`src/rtl/fetch_pkg.sv`:
```
`default_nettype none
// ============================================================================
// Module      : fetch_pkg
// Description : Shared types and constants for the instruction fetch stage.
//               fetch_entry_t  - {pc, instr} pair buffered toward decode
//               fetch_state_e  - fetch FSM states (RUN / FAULT)
//               NOP_INSTR      - value shown on the instruction output at reset
//               PC_STEP        - byte increment between sequential fetches
// Revision    : 1.0 - initial release
// ============================================================================
package fetch_pkg;

  localparam int unsigned XLEN      = 32;
  localparam logic [31:0] NOP_INSTR = 32'h0000_0013;  // addi x0, x0, 0
  localparam int unsigned PC_STEP   = 4;

  typedef struct packed {
    logic [XLEN-1:0] pc;
    logic [XLEN-1:0] instr;
  } fetch_entry_t;

  typedef enum logic [0:0] {
    RUN   = 1'b0,
    FAULT = 1'b1
  } fetch_state_e;

endpackage : fetch_pkg
`default_nettype wire

```
`src/rtl/fetch_fifo.sv`:
```
`default_nettype none
// ============================================================================
// Module      : fetch_fifo
// Description : Circular buffer of fetched entries with count and flush.
//               Pointers wrap at DEPTH, which need not be a power of two.
// Ports       : clk, rst_n            - clock, async active-low reset
//               enq_i / enq_data_i    - enqueue strobe and entry
//               deq_i                 - pop the head entry
//               flush_i               - discard all entries (wins over enq/deq)
//               head_o                - entry at the read pointer
//               count_o               - number of valid entries
// Revision    : 1.0 - initial release
// ============================================================================
module fetch_fifo #(
  parameter int unsigned DEPTH     = 2,
  parameter type         T         = logic,
  parameter T            RESET_VAL = '0,
  localparam int unsigned CW       = $clog2(DEPTH + 1),
  localparam int unsigned PW       = (DEPTH > 1) ? $clog2(DEPTH) : 1
) (
  input  logic          clk,
  input  logic          rst_n,
  input  logic          enq_i,
  input  T              enq_data_i,
  input  logic          deq_i,
  input  logic          flush_i,
  output T              head_o,
  output logic [CW-1:0] count_o
);

  T              mem_q [DEPTH];
  logic [PW-1:0] wr_ptr_q, wr_ptr_d;
  logic [PW-1:0] rd_ptr_q, rd_ptr_d;
  logic [CW-1:0] count_q, count_d;

  always_comb begin
    wr_ptr_d = wr_ptr_q;
    rd_ptr_d = rd_ptr_q;
    count_d  = count_q;
    if (flush_i) begin
      wr_ptr_d = '0;
      rd_ptr_d = '0;
      count_d  = '0;
    end else begin
      if (enq_i) begin
        wr_ptr_d = (wr_ptr_q == PW'(DEPTH - 1)) ? '0 : wr_ptr_q + 1'b1;
      end
      if (deq_i) begin
        rd_ptr_d = (rd_ptr_q == PW'(DEPTH - 1)) ? '0 : rd_ptr_q + 1'b1;
      end
      case ({enq_i, deq_i})
        2'b10:   count_d = count_q + 1'b1;
        2'b01:   count_d = count_q - 1'b1;
        default: count_d = count_q;
      endcase
    end
  end

  always_ff @(posedge clk or negedge rst_n) begin
    if (!rst_n) begin
      wr_ptr_q <= '0;
      rd_ptr_q <= '0;
      count_q  <= '0;
      for (int i = 0; i < int'(DEPTH); i++) begin
        mem_q[i] <= RESET_VAL;
      end
    end else begin
      wr_ptr_q <= wr_ptr_d;
      rd_ptr_q <= rd_ptr_d;
      count_q  <= count_d;
      if (enq_i && !flush_i) begin
        mem_q[wr_ptr_q] <= enq_data_i;
      end
    end
  end

  assign head_o  = mem_q[rd_ptr_q];
  assign count_o = count_q;

endmodule : fetch_fifo
`default_nettype wire

```
`src/rtl/fetch_unit.sv`:
```
`default_nettype none
// ============================================================================
// Module      : fetch_unit
// Description : Instruction fetch stage. Owns the PC, reads a combinational
//               instruction memory, buffers {pc, instr} toward decode and
//               handles redirects (flush + restart, or halt on misalignment).
// Ports       : clk, rst_n            - clock, async active-low reset
//               imem_addr_o           - word address (pc_q[WIDTH-1:2])
//               imem_data_i           - instruction word, same cycle
//               redirect_valid_i/pc_i - restart request and byte target
//               out_valid_o/ready_i   - decode handshake
//               out_instr_o/out_pc_o  - head entry
//               fetch_fault_o         - misaligned redirect, fetch halted
// Revision    : 1.0 - initial release
// ============================================================================
module fetch_unit
  import fetch_pkg::*;
#(
  parameter int unsigned      WIDTH      = 32,
  parameter logic [WIDTH-1:0] RESET_PC   = '0,
  parameter int unsigned      FIFO_DEPTH = 2
) (
  input  logic             clk,
  input  logic             rst_n,
  output logic [WIDTH-3:0] imem_addr_o,
  input  logic [WIDTH-1:0] imem_data_i,
  input  logic             redirect_valid_i,
  input  logic [WIDTH-1:0] redirect_pc_i,
  output logic             out_valid_o,
  input  logic             out_ready_i,
  output logic [WIDTH-1:0] out_instr_o,
  output logic [WIDTH-1:0] out_pc_o,
  output logic             fetch_fault_o
);

  localparam int unsigned CW = $clog2(FIFO_DEPTH + 1);

  typedef struct packed {
    logic [WIDTH-1:0] pc;
    logic [WIDTH-1:0] instr;
  } entry_t;

  localparam entry_t        C_RESET_ENTRY = '{pc: '0, instr: WIDTH'(NOP_INSTR)};
  localparam logic [CW-1:0] C_DEPTH       = CW'(FIFO_DEPTH);

  fetch_state_e     state_q, state_d;
  logic [WIDTH-1:0] pc_q, pc_d;
  logic             fetch_fire;
  logic             deq;
  logic [CW-1:0]    count_q;
  entry_t           head;
  entry_t           enq_data;

  // Redirect outranks everything: it overrides the PC, flushes the buffer
  // and suppresses the enqueue of the word fetched this cycle.
  always_comb begin
    state_d    = state_q;
    pc_d       = pc_q;
    fetch_fire = 1'b0;
    if (redirect_valid_i) begin
      pc_d    = {redirect_pc_i[WIDTH-1:2], 2'b00};
      state_d = (redirect_pc_i[1:0] == 2'b00) ? RUN : FAULT;
    end else if (state_q == RUN && count_q < C_DEPTH) begin
      // Registered count only: a same-cycle pop never opens a full buffer.
      fetch_fire = 1'b1;
      pc_d       = pc_q + WIDTH'(PC_STEP);
    end
  end

  always_ff @(posedge clk or negedge rst_n) begin
    if (!rst_n) begin
      state_q <= RUN;
      pc_q    <= RESET_PC;
    end else begin
      state_q <= state_d;
      pc_q    <= pc_d;
    end
  end

  assign enq_data = '{pc: pc_q, instr: imem_data_i};
  // A handshake coinciding with a redirect is absorbed by the flush.
  assign deq      = out_valid_o && out_ready_i && !redirect_valid_i;

  fetch_fifo #(
    .DEPTH     (FIFO_DEPTH),
    .T         (entry_t),
    .RESET_VAL (C_RESET_ENTRY)
  ) u_fifo (
    .clk        (clk),
    .rst_n      (rst_n),
    .enq_i      (fetch_fire),
    .enq_data_i (enq_data),
    .deq_i      (deq),
    .flush_i    (redirect_valid_i),
    .head_o     (head),
    .count_o    (count_q)
  );

  assign imem_addr_o   = pc_q[WIDTH-1:2];
  assign out_valid_o   = (count_q != '0) && (state_q == RUN);
  assign out_instr_o   = head.instr;
  assign out_pc_o      = head.pc;
  assign fetch_fault_o = (state_q == FAULT);

endmodule : fetch_unit
`default_nettype wire

```
`config.mk`:
```
export PLATFORM = ihp-sg13g2
export DESIGN_NAME = fetch_unit
export DESIGN_NICKNAME = d
export VERILOG_FILES = /design/src/rtl/fetch_pkg.sv /design/src/rtl/fetch_fifo.sv /design/src/rtl/fetch_unit.sv
export SDC_FILE = /design/constraint.sdc
export NUM_CORES = 1
export LEC_CHECK = 0
export ABC_CLOCK_PERIOD_IN_PS = 3900
export BUFFER_PORTS_ARGS = -buffer_cell sg13g2_buf_4
export CAP_MARGIN = 20
export CORE_ASPECT_RATIO = 0.7
export CORE_MARGIN = 17
export CORE_UTILIZATION = 30
export CTS_CLUSTER_DIAMETER = 40
export DETAILED_ROUTE_END_ITERATION = 8
export GPL_TIMING_DRIVEN = 0
export PLACE_DENSITY = 0.5
export SLEW_MARGIN = 5
export SYNTH_ARGS = -nofsm -noshare
export SYNTH_HDL_FRONTEND = slang
export SYNTH_SLANG_ARGS = --single-unit
export TNS_END_PERCENT = 50
```
`constraint.sdc`:
```
create_clock -name clk -period 3.9 [get_ports clk]
set_clock_uncertainty 0.05 [all_clocks]
set_input_delay 0 -clock clk [delete_from_list [all_inputs] [get_ports clk]]
set_output_delay 0 -clock clk [all_outputs]
set_load 0.005 [all_outputs]
```
==> out/results.txt, run 1 <==
Final Power: 5.97 mW
Seq/Total Area, Yosys: 58.6%
Die Height: 210 um
Metal2 Wirelength: 16,500 um
TritonCTS clock tree: built
Post-Route WL: 31,400 um
WP buf/inv: 6
H-tree Lvls: 5
DP Wirelength: 24,500 um
Share of layout cells above drive strength 1: 26.0%
Iter 0 DRT Violations: 201
Routed via count: 5,330
Pre-antenna DRT Iters: 4
Worst Path Class, Setup: flip-flop to output port
Die area: 60,000 um2
GR Overflow Total: 0
Routability cong.: 0.522
Critical Path RT: 3.85 ns
Setup TNS: 0 ns
Vias in the first global route: 6,115
Slowest stage cell, crit path: buf_1
Hold Buf Count CTS: 67
Final min period: 1.94 ns
Most frequent CP cell: buf_1
Via-per-instance ratio: 5.90
Seq cells post-synth: 159
P_leak: 1740 nW
RSZ-0062 raised after global routing: no
CTS clk-pin slew, worst paths: 0.03 ns
Area of the core: 43,700 um2
Buffers on Ports: 160
Status: finished with violations
Crit start category: flip-flop
Largest net degree at the start of global routing: 17
P&R area growth vs syn: 40.3%
GRT Util Overall: 6.95%
Io pins: 164
Die width: 286 um
Max-fanout violation count: 1
MaxCap Viol Count: 0
Metal3 wire length: 14,800 um
CTS Root Cell: buf_8
Worst setup EP type: output port
Failing checks: fanout limit
Worst Path Max Fanout: 8
Slew @ Worst Pin: 0.382 ns
CP peak stage delay: 0.30 ns
Final hold vios: 0
Top cells by area, synth: dfrbpq_1 (59%), mux2_1 (24%), o21ai_1 (2.7%)
Antenna viol nets, final: 0
Maximum VDD drop: 7.66 mV
DRC viols: 0
Nets: 972
Mean post-synth cell area: 23.4 um2
Antenna violations before repair: 0
Worst-skew pair later-pin latency: 0.37 ns
Worst slew margin: 84.8%
First-pass GRT wire length: 47,200 um
# setup viols final: 0
Number of well taps: 0
Number of core rows: 46
Hold WC Path Type: input port to flip-flop
Wire per inst: 34.8 um
Biggest area consumer among synthesized cells: dfrbpq_1
Top Family by Delay on Critical Path: buffers and inverters
Final Max Tran Viols: 0
Cells after Synth: 567
Clk sinks: 159
Filler cells: 2,524
Antenna Diode Count: 0
CTS max path bufs: 3
Power Density: 320 nW/um2
Postcts setup bufs: 0
Yosys warnings: 1
WL Metal4: 179 um
Post-CTS Resized: 0
Distinct cells, synth: 23
Post-synthesis cell area: 13,300 um2
Initial core utilization: 30.4%
CP arrival: 1.89 ns
Inserted Clock Buffers: 49
Fmax: 515 MHz
CP Cell Sequence: buf_1 -> buf_1 -> buf_1 -> buf_1 -> buf_1 -> mux2_1 -> buf_4
Period Utilization, post-route: 49.8%
Top cell type's share of synthesized area: 58.6%
[cells in the mapped netlist]
library cell,number
buf_4,3
nand2b_1,1
buf_8,5
dfrbpq_1,159
nand2_1,46
mux2_1,178
nand4_1,16
nand3_1,10
a21oi_1,7
buf_2,16
nor4_2,2
buf_1,22
xnor2_1,7
and4_1,2
and3_1,2
tielo,1
and2_1,5
inv_1,6
xor2_1,25
nor2b_1,5
nor3_1,3
o21ai_1,40
nor2_1,6
[cells by family after synthesis]
kind of cell / Yosys count / share of synthesized area (%)
AOI/OAI and AO/OA: 47 / 3.21
DFF: 159 / 58.6
xor gates and xnor gates: 32 / 3.50
other: 1 / 0.0546
muxes: 178 / 24.3
buffers and inverters: 52 / 3.76
and+or+nand+nor: 98 / 6.53
[layer usage]
metal   vias up  track usage [%]  share of wire, %
Metal1     2780                -                 -
Metal3       48             12.1                47
Metal4        2                0              0.57
Metal2     2500             16.0                52
Metal5        -                0             0.022
[layout make-up]
cell class	instances	area, um2	share of cell area [%]
sequential	159	7790	41.8
multi-input combinational	355	4990	26.8
timing repair buffer	285	3840	20.6
clock buffer	49	1500	8.07
buffer	46	466	2.50
inverter	6	32.7	0.175
tie	2	14.5	0.0779
clock inverter	1	5.44	0.0292
[worst paths after layout]
check | from | cells after the start | endpoint | slack [ns]
max in group asynchronous | rst_n | 6 | u_fifo.mem_q[74] | 2.63
min in group asynchronous | rst_n | 3 | u_fifo.mem_q[78] | 0.35
worst max register to register | fetch_fault_o | 9 | u_fifo.mem_q[86] | 2.04
worst max-delay path | u_fifo.rd_ptr_q | 7 | out_pc_o[22] | 1.96
worst min-delay path | imem_data_i[1] | 3 | u_fifo.mem_q[1] | 0.13
worst min register to register | u_fifo.mem_q[68] | 2 | u_fifo.mem_q[68] | 0.23
[cells in the final DEF (no fill, tap or decap), drive strengths merged]
cell | Yosys | layout
o21ai | 40 | 40
mux2 | 178 | 178
and4 | 2 | 2
nor3 | 3 | 3
nand3 | 10 | 10
nand4 | 16 | 16
xnor2 | 7 | 7
nand2b | 1 | 1
dlygate4sd3 | 0 | 67
and2 | 5 | 5
dfrbpq | 159 | 159
nor2 | 6 | 6
nor2b | 5 | 5
and3 | 2 | 2
inv | 6 | 7
xor2 | 25 | 25
nor4 | 2 | 2
a21oi | 7 | 7
nand2 | 46 | 46
buf | 46 | 313
tielo | 1 | 2
[flip-flops by register name, indices dropped and copies added (netlist names)]
signal	cells
u_fifo.count_o	2
u_fifo.mem_q	124
u_fifo.rd_ptr_q	1
u_fifo.wr_ptr_q	1
pc_q	30
fetch_fault_o	1
[where the power goes]
group / switching [mW] / internal [mW] / total, mW
combinational: 0.343 / 0.717 / 1.06
sequential: 0.195 / 2.94 / 3.14
clock: 0.558 / 1.22 / 1.78
total: 1.10 / 4.87 / 5.97
[worst reg2reg max path, stage by stage, from the launching register on]
cell	delay, ns
dfrbpq_1	0.18
buf_2	0.12
nor3_1	0.17
nor2b_1	0.14
buf_2	0.12
buf_4	0.12
buf_1	0.24
buf_8	0.15
buf_1	0.22
mux2_1	0.22
[metrics by stage]
step                setup WS [ns]  utilization [%]  std cells  hold slack [ns]  area, um2
global route                 1.69             42.7        903           0.0960      18600
detailed placement           1.99             36.7        786            0.112      16000
floorplan                    2.64                -        568           0.0313      13300
CTS                          1.82             42.7        903           0.0995      18600
finish                       1.96             42.7        903            0.125      18600
global placement             2.32             35.8        728            0.111      15600
(Power assumes the default switching activity.)
==> run 2: changes to the inputs <==
--- a/config.mk
+++ b/config.mk
@@ -5,7 +5,7 @@
 export SDC_FILE = /design/constraint.sdc
 export NUM_CORES = 1
 export LEC_CHECK = 0
-export ABC_CLOCK_PERIOD_IN_PS = 3900
+export ABC_CLOCK_PERIOD_IN_PS = 2000
 export BUFFER_PORTS_ARGS = -buffer_cell sg13g2_buf_4
 export CAP_MARGIN = 20
 export CORE_ASPECT_RATIO = 0.7
==> constraint.sdc (replaced) <==
create_clock -name clk -period 2 [get_ports clk]
set_clock_uncertainty 0.05 [all_clocks]
set_input_delay 0 -clock clk [delete_from_list [all_inputs] [get_ports clk]]
set_output_delay 0 -clock clk [all_outputs]
set_load 0.005 [all_outputs]
==> out/results.txt, run 2 (same netlist as run 1, synthesis figures left out) <==
CTS clk-pin slew, worst paths: 0.03 ns
Io pins: 164
Initial core utilization: 30.4%
Worst slew margin: 84.7%
Filler cells: 2,527
Status: finished with violations
Failing checks: fanout limit
Worst Path Class, Setup: flip-flop to flip-flop
Final min period: 1.77 ns
Wire per inst: 34.8 um
Final Max Tran Viols: 0
CTS max path bufs: 3
Slew @ Worst Pin: 0.384 ns
Worst-skew pair later-pin latency: 0.37 ns
Number of well taps: 0
Hold WC Path Type: input port to flip-flop
Critical Path RT: 2.18 ns
Routability cong.: 0.522
WP buf/inv: 3
GRT Util Overall: 6.95%
TritonCTS clock tree: built
Fmax: 565 MHz
Clk sinks: 159
CP arrival: 1.95 ns
Crit start category: flip-flop
CP Cell Sequence: buf_8 -> nand2_1 -> nor4_2 -> buf_8 -> buf_1 -> nand4_1 -> xor2_1 -> o21ai_1
Metal3 wire length: 14,800 um
DP Wirelength: 24,500 um
CTS Root Cell: buf_8
WL Metal4: 203 um
Final hold vios: 0
Antenna viol nets, final: 0
Max-fanout violation count: 1
Maximum VDD drop: 14.9 mV
Setup TNS: 0 ns
Top Family by Delay on Critical Path: simple AND/OR/NAND/NOR gates
P_leak: 1730 nW
Vias in the first global route: 6,115
Metal2 Wirelength: 16,400 um
Largest register FFs: 124
Period Utilization, post-route: 88.4%
Largest net degree at the start of global routing: 17
Antenna violations before repair: 0
RSZ-0062 raised after global routing: no
Commonest non-fill, non-tap cell in the layout: mux2_1
Most frequent CP cell: buf_8
Pre-antenna DRT Iters: 4
Worst setup EP type: flip-flop
Post-Route WL: 31,400 um
Slowest stage cell, crit path: nor4_2
Buffers on Ports: 160
MaxCap Viol Count: 0
Via-per-instance ratio: 5.92
Number of core rows: 46
GR Overflow Total: 0
Power Density: 625 nW/um2
P&R area growth vs syn: 40.4%
# setup viols final: 0
First-pass GRT wire length: 47,200 um
H-tree Lvls: 5
Most frequent cells in the layout: mux2_1 (178), buf_4 (163), dfrbpq_1 (159), buf_1 (75), dlygate4sd3_1 (67)
Area of the core: 43,700 um2
Nets: 972
Die width: 286 um
Hold WS: 0.125 ns
Routed via count: 5,348
Inserted Clock Buffers: 49
Postcts setup bufs: 0
Worst Path Max Fanout: 8
DRC viols: 0
CP peak stage delay: 0.36 ns
Die area: 60,000 um2
Largest register by flop count: u_fifo.mem_q
Final Power: 11.6 mW
Antenna Diode Count: 0
Iter 0 DRT Violations: 187
Share of layout cells above drive strength 1: 26.6%
Die Height: 210 um
-- run 2: final cells by class --
type,instances,area (um2),share of cell area (%)
timing repair buffer,285,3850,20.6
clock buffer,49,1500,8.07
multi-input combinational,355,4990,26.7
buffer,46,466,2.50
inverter,6,32.7,0.175
tie,2,14.5,0.0778
sequential,159,7790,41.8
clock inverter,1,5.44,0.0292
-- run 2: metal layers --
layer / up-vias / global-route usage [%] / part of all wire, %
Metal4: 12 / 0 / 0.65
Metal1: 2783 / - / -
Metal3: 61 / 12.1 / 47
Metal2: 2492 / 16.0 / 52
Metal5: - / 0 / 0.086
-- run 2: power by group --
group          switching [mW]  internal, mW  total, mW
clock network            1.09          2.37       3.46
logic                   0.669          1.40       2.07
registers               0.381          5.73       6.11
-- run 2: repair_timing --
action                                  4_1_cts  5_1_grt
hold endpoints to repair                    100        0
hold buffers                                 67        0
gates resized for setup                       1        4
endpoints found under the setup margin       24       29
-- run 2: final timing paths --
kind	cells past startpoint	endpoint	slack, ns	startpoint
setup / recovery	8	pc_q[29]	0.23	pc_q[9]
hold / removal	3	u_fifo.mem_q[1]	0.13	imem_data_i[1]
max in group asynchronous	6	u_fifo.mem_q[74]	0.73	rst_n
hold reg to reg	2	u_fifo.mem_q[68]	0.23	u_fifo.mem_q[68]
setup reg to reg	8	pc_q[29]	0.23	pc_q[9]
min in group asynchronous	3	u_fifo.mem_q[78]	0.35	rst_n
-- run 2: worst reg2reg max path, stage by stage (launching register included) --
cell      delay (ns)
dfrbpq_1        0.22
buf_8           0.11
nand2_1         0.13
nor4_2          0.36
buf_8           0.17
buf_1           0.18
nand4_1         0.18
xor2_1          0.13
o21ai_1         0.10
-- run 2: stage by stage --
step,util (%),instances,setup WS (ns),cell area (um2)
after floorplan,-,568,0.739,13300
after global placement,35.8,728,0.418,15600
after detailed placement,36.7,786,0.0868,16000
after CTS,42.7,903,0.0541,18600
after global routing,42.7,903,0.0562,18600
final,42.7,903,0.231,18600
==> run 3: changes to the inputs <==
--- a/config.mk
+++ b/config.mk
@@ -6,8 +6,8 @@
 export NUM_CORES = 1
 export LEC_CHECK = 0
 export ABC_CLOCK_PERIOD_IN_PS = 2000
-export BUFFER_PORTS_ARGS = -buffer_cell sg13g2_buf_4
-export CAP_MARGIN = 20
+export BUFFER_PORTS_ARGS = -buffer_cell sg13g2_buf_2
+export CAP_MARGIN = 15
 export CORE_ASPECT_RATIO = 0.7
 export CORE_MARGIN = 17
 export CORE_UTILIZATION = 30
@@ -15,6 +15,7 @@
 export DETAILED_ROUTE_END_ITERATION = 8
 export GPL_TIMING_DRIVEN = 0
 export PLACE_DENSITY = 0.5
+export SKIP_CTS_REPAIR_TIMING = 1
 export SLEW_MARGIN = 5
 export SYNTH_ARGS = -nofsm -noshare
 export SYNTH_HDL_FRONTEND = slang
==> out/results.txt, run 3 (same netlist as run 1, synthesis figures left out) <==
Routability cong.: 0.520
Fmax: 561 MHz
Clock power frac: 30.5%
Number of well taps: 0
Post-place instance area: 15,200 um2
Vias in the first global route: 5,809
Io pins: 164
Final Power: 11.4 mW
Routed via count: 5,415
Hold path start: imem_data_i[1]
TritonCTS clock tree: built
Crit start category: flip-flop
Worst R2R End: pc_q[21]
Switching Share: 18.8%
Nets: 974
Die area: 60,000 um2
Max-fanout violation count: 1
Final min period: 1.78 ns
Number of core rows: 46
Inserted Clock Buffers: 49
H-tree Lvls: 5
Antenna Diode Count: 0
GRT Util Overall: 6.93%
Antenna viol nets, final: 0
Metal2 Wirelength: 17,100 um
Pre-antenna DRT Iters: 4
P&R area growth vs syn: 34.0%
CTS clk-pin slew, worst paths: 0.03 ns
Filler cells: 2,605
Register share of total power: 53.6%
Wire per inst: 35.5 um
Via-per-instance ratio: 5.98
Share of layout cells above drive strength 1: 26.5%
Worst-skew pair later-pin latency: 0.37 ns
Antenna violations before repair: 0
First-pass GRT wire length: 46,900 um
Hold EP: u_fifo.mem_q[1]
MaxCap Viol Count: 0
WHS Path Cells: 3
Power Density: 641 nW/um2
RSZ-0062 raised after global routing: no
Area of the multi-input gates: 4990 um2
Post-Route WL: 32,100 um
Switching power total: 2.14 mW
Area of the core: 43,700 um2
CTS Root Cell: buf_8
Design Area, Final: 17,800 um2
GR Overflow Total: 0
Fin worst setup slack: 0.219 ns
Worst Path Max Fanout: 8
RR Startpoint: pc_q[2]
R2R Setup Slk: 0.22 ns
Period Utilization, post-route: 89.1%
P_int: 9.27 mW
P_leak: 1760 nW
Metal3 wire length: 14,800 um
Clk sinks: 159
FF-to-FF path depth: 8
Largest register FFs: 124
CTS max path bufs: 3
Slew @ Worst Pin: 0.396 ns
Hold WC Path Type: input port to flip-flop
Worst setup EP type: flip-flop
Largest net degree at the start of global routing: 17
Final Max Tran Viols: 0
Maximum VDD drop: 5.57 mV
Most frequent cells in the layout: buf_2 (181), mux2_1 (178), dfrbpq_1 (159), buf_1 (76), dlygate4sd3_1 (68)
Buffers on Ports: 160
Critical Path RT: 2.19 ns
DP Wirelength: 24,800 um
Die Height: 210 um
Status: finished with violations
Logic pwr share: 15.9%
Setup TNS: 0 ns
Commonest non-fill, non-tap cell in the layout: buf_2
Die width: 286 um
Pre-CTS setup slack: 0.106 ns
Initial core utilization: 30.4%
DRC viols: 0
Failing checks: fanout limit
Iter 0 DRT Violations: 161
# setup viols final: 0
WL Metal4: 179 um
Register Area: 7790 um2
Worst Path Class, Setup: flip-flop to flip-flop
Final hold vios: 0
CP arrival: 1.97 ns
Worst slew margin: 84.2%
Largest register by flop count: u_fifo.mem_q
==> run 3: metal layers <==
metal / up-vias / part of all wire (%) / track usage (%)
Metal2: 2589 / 53 / 16.4
Metal1: 2797 / - / -
Metal3: 29 / 46 / 11.7
Metal5: - / 0 / 0
Metal4: 0 / 0.56 / 0
==> run 3: power groups by stage <==
stage / clock network (mW) / registers (mW) / logic, mW
floorplan: 0 / 6.02 / 1.04
global placement: 0 / 6.13 / 1.70
detailed placement: 0 / 6.15 / 1.77
CTS: 3.52 / 6.13 / 1.78
global route: 3.66 / 6.20 / 2.00
finish: 3.48 / 6.12 / 1.82
==> run 3: how the worst max path moves through the flow <==
stage | end | slack (ns) | from
6_report | pc_q[21] | 0.22 | pc_q[2]
5_1_grt | out_pc_o[24] | 0.05 | u_fifo.rd_ptr_q
4_1_cts | out_pc_o[24] | -0.13 | u_fifo.rd_ptr_q
3_5_place_dp | u_fifo.mem_q[85] | 0.11 | fetch_fault_o
3_3_place_gp | u_fifo.mem_q[78] | -0.31 | rst_n
2_1_floorplan | pc_q[28] | 0.74 | pc_q[13]
==> run 3: area by class of cell <==
type                            count  share of cell area [%]
Clock inverter                      1                  0.0306
Buffer                             46                    2.62
Clock buffer                       49                    8.45
Tie cell                            2                  0.0815
Inverter                            6                   0.183
Timing Repair Buffer              287                    16.9
Multi-Input combinational cell    355                    28.0
Sequential cell                   159                    43.8
==> run 3: critical path, cell delays in order, from the launching register on <==
cell,delay [ns]
dfrbpq_1,0.19
buf_2,0.14
nand4_1,0.32
nor4_2,0.19
buf_2,0.14
buf_1,0.20
nand4_1,0.19
xor2_1,0.14
o21ai_1,0.09
==> run 3: metrics by stage <==
| step | hold slack (ns) | utilization (%) | instances |
|---|---|---|---|
| 6_report | 0.114 | 40.8 | 905 |
| 5_1_grt | 0.0831 | 40.8 | 905 |
| 4_1_cts | -0.285 | 38.2 | 837 |
| 3_5_place_dp | 0.114 | 34.8 | 787 |
| 3_3_place_gp | 0.110 | 33.8 | 728 |
| 2_1_floorplan | 0.0313 | - | 568 |
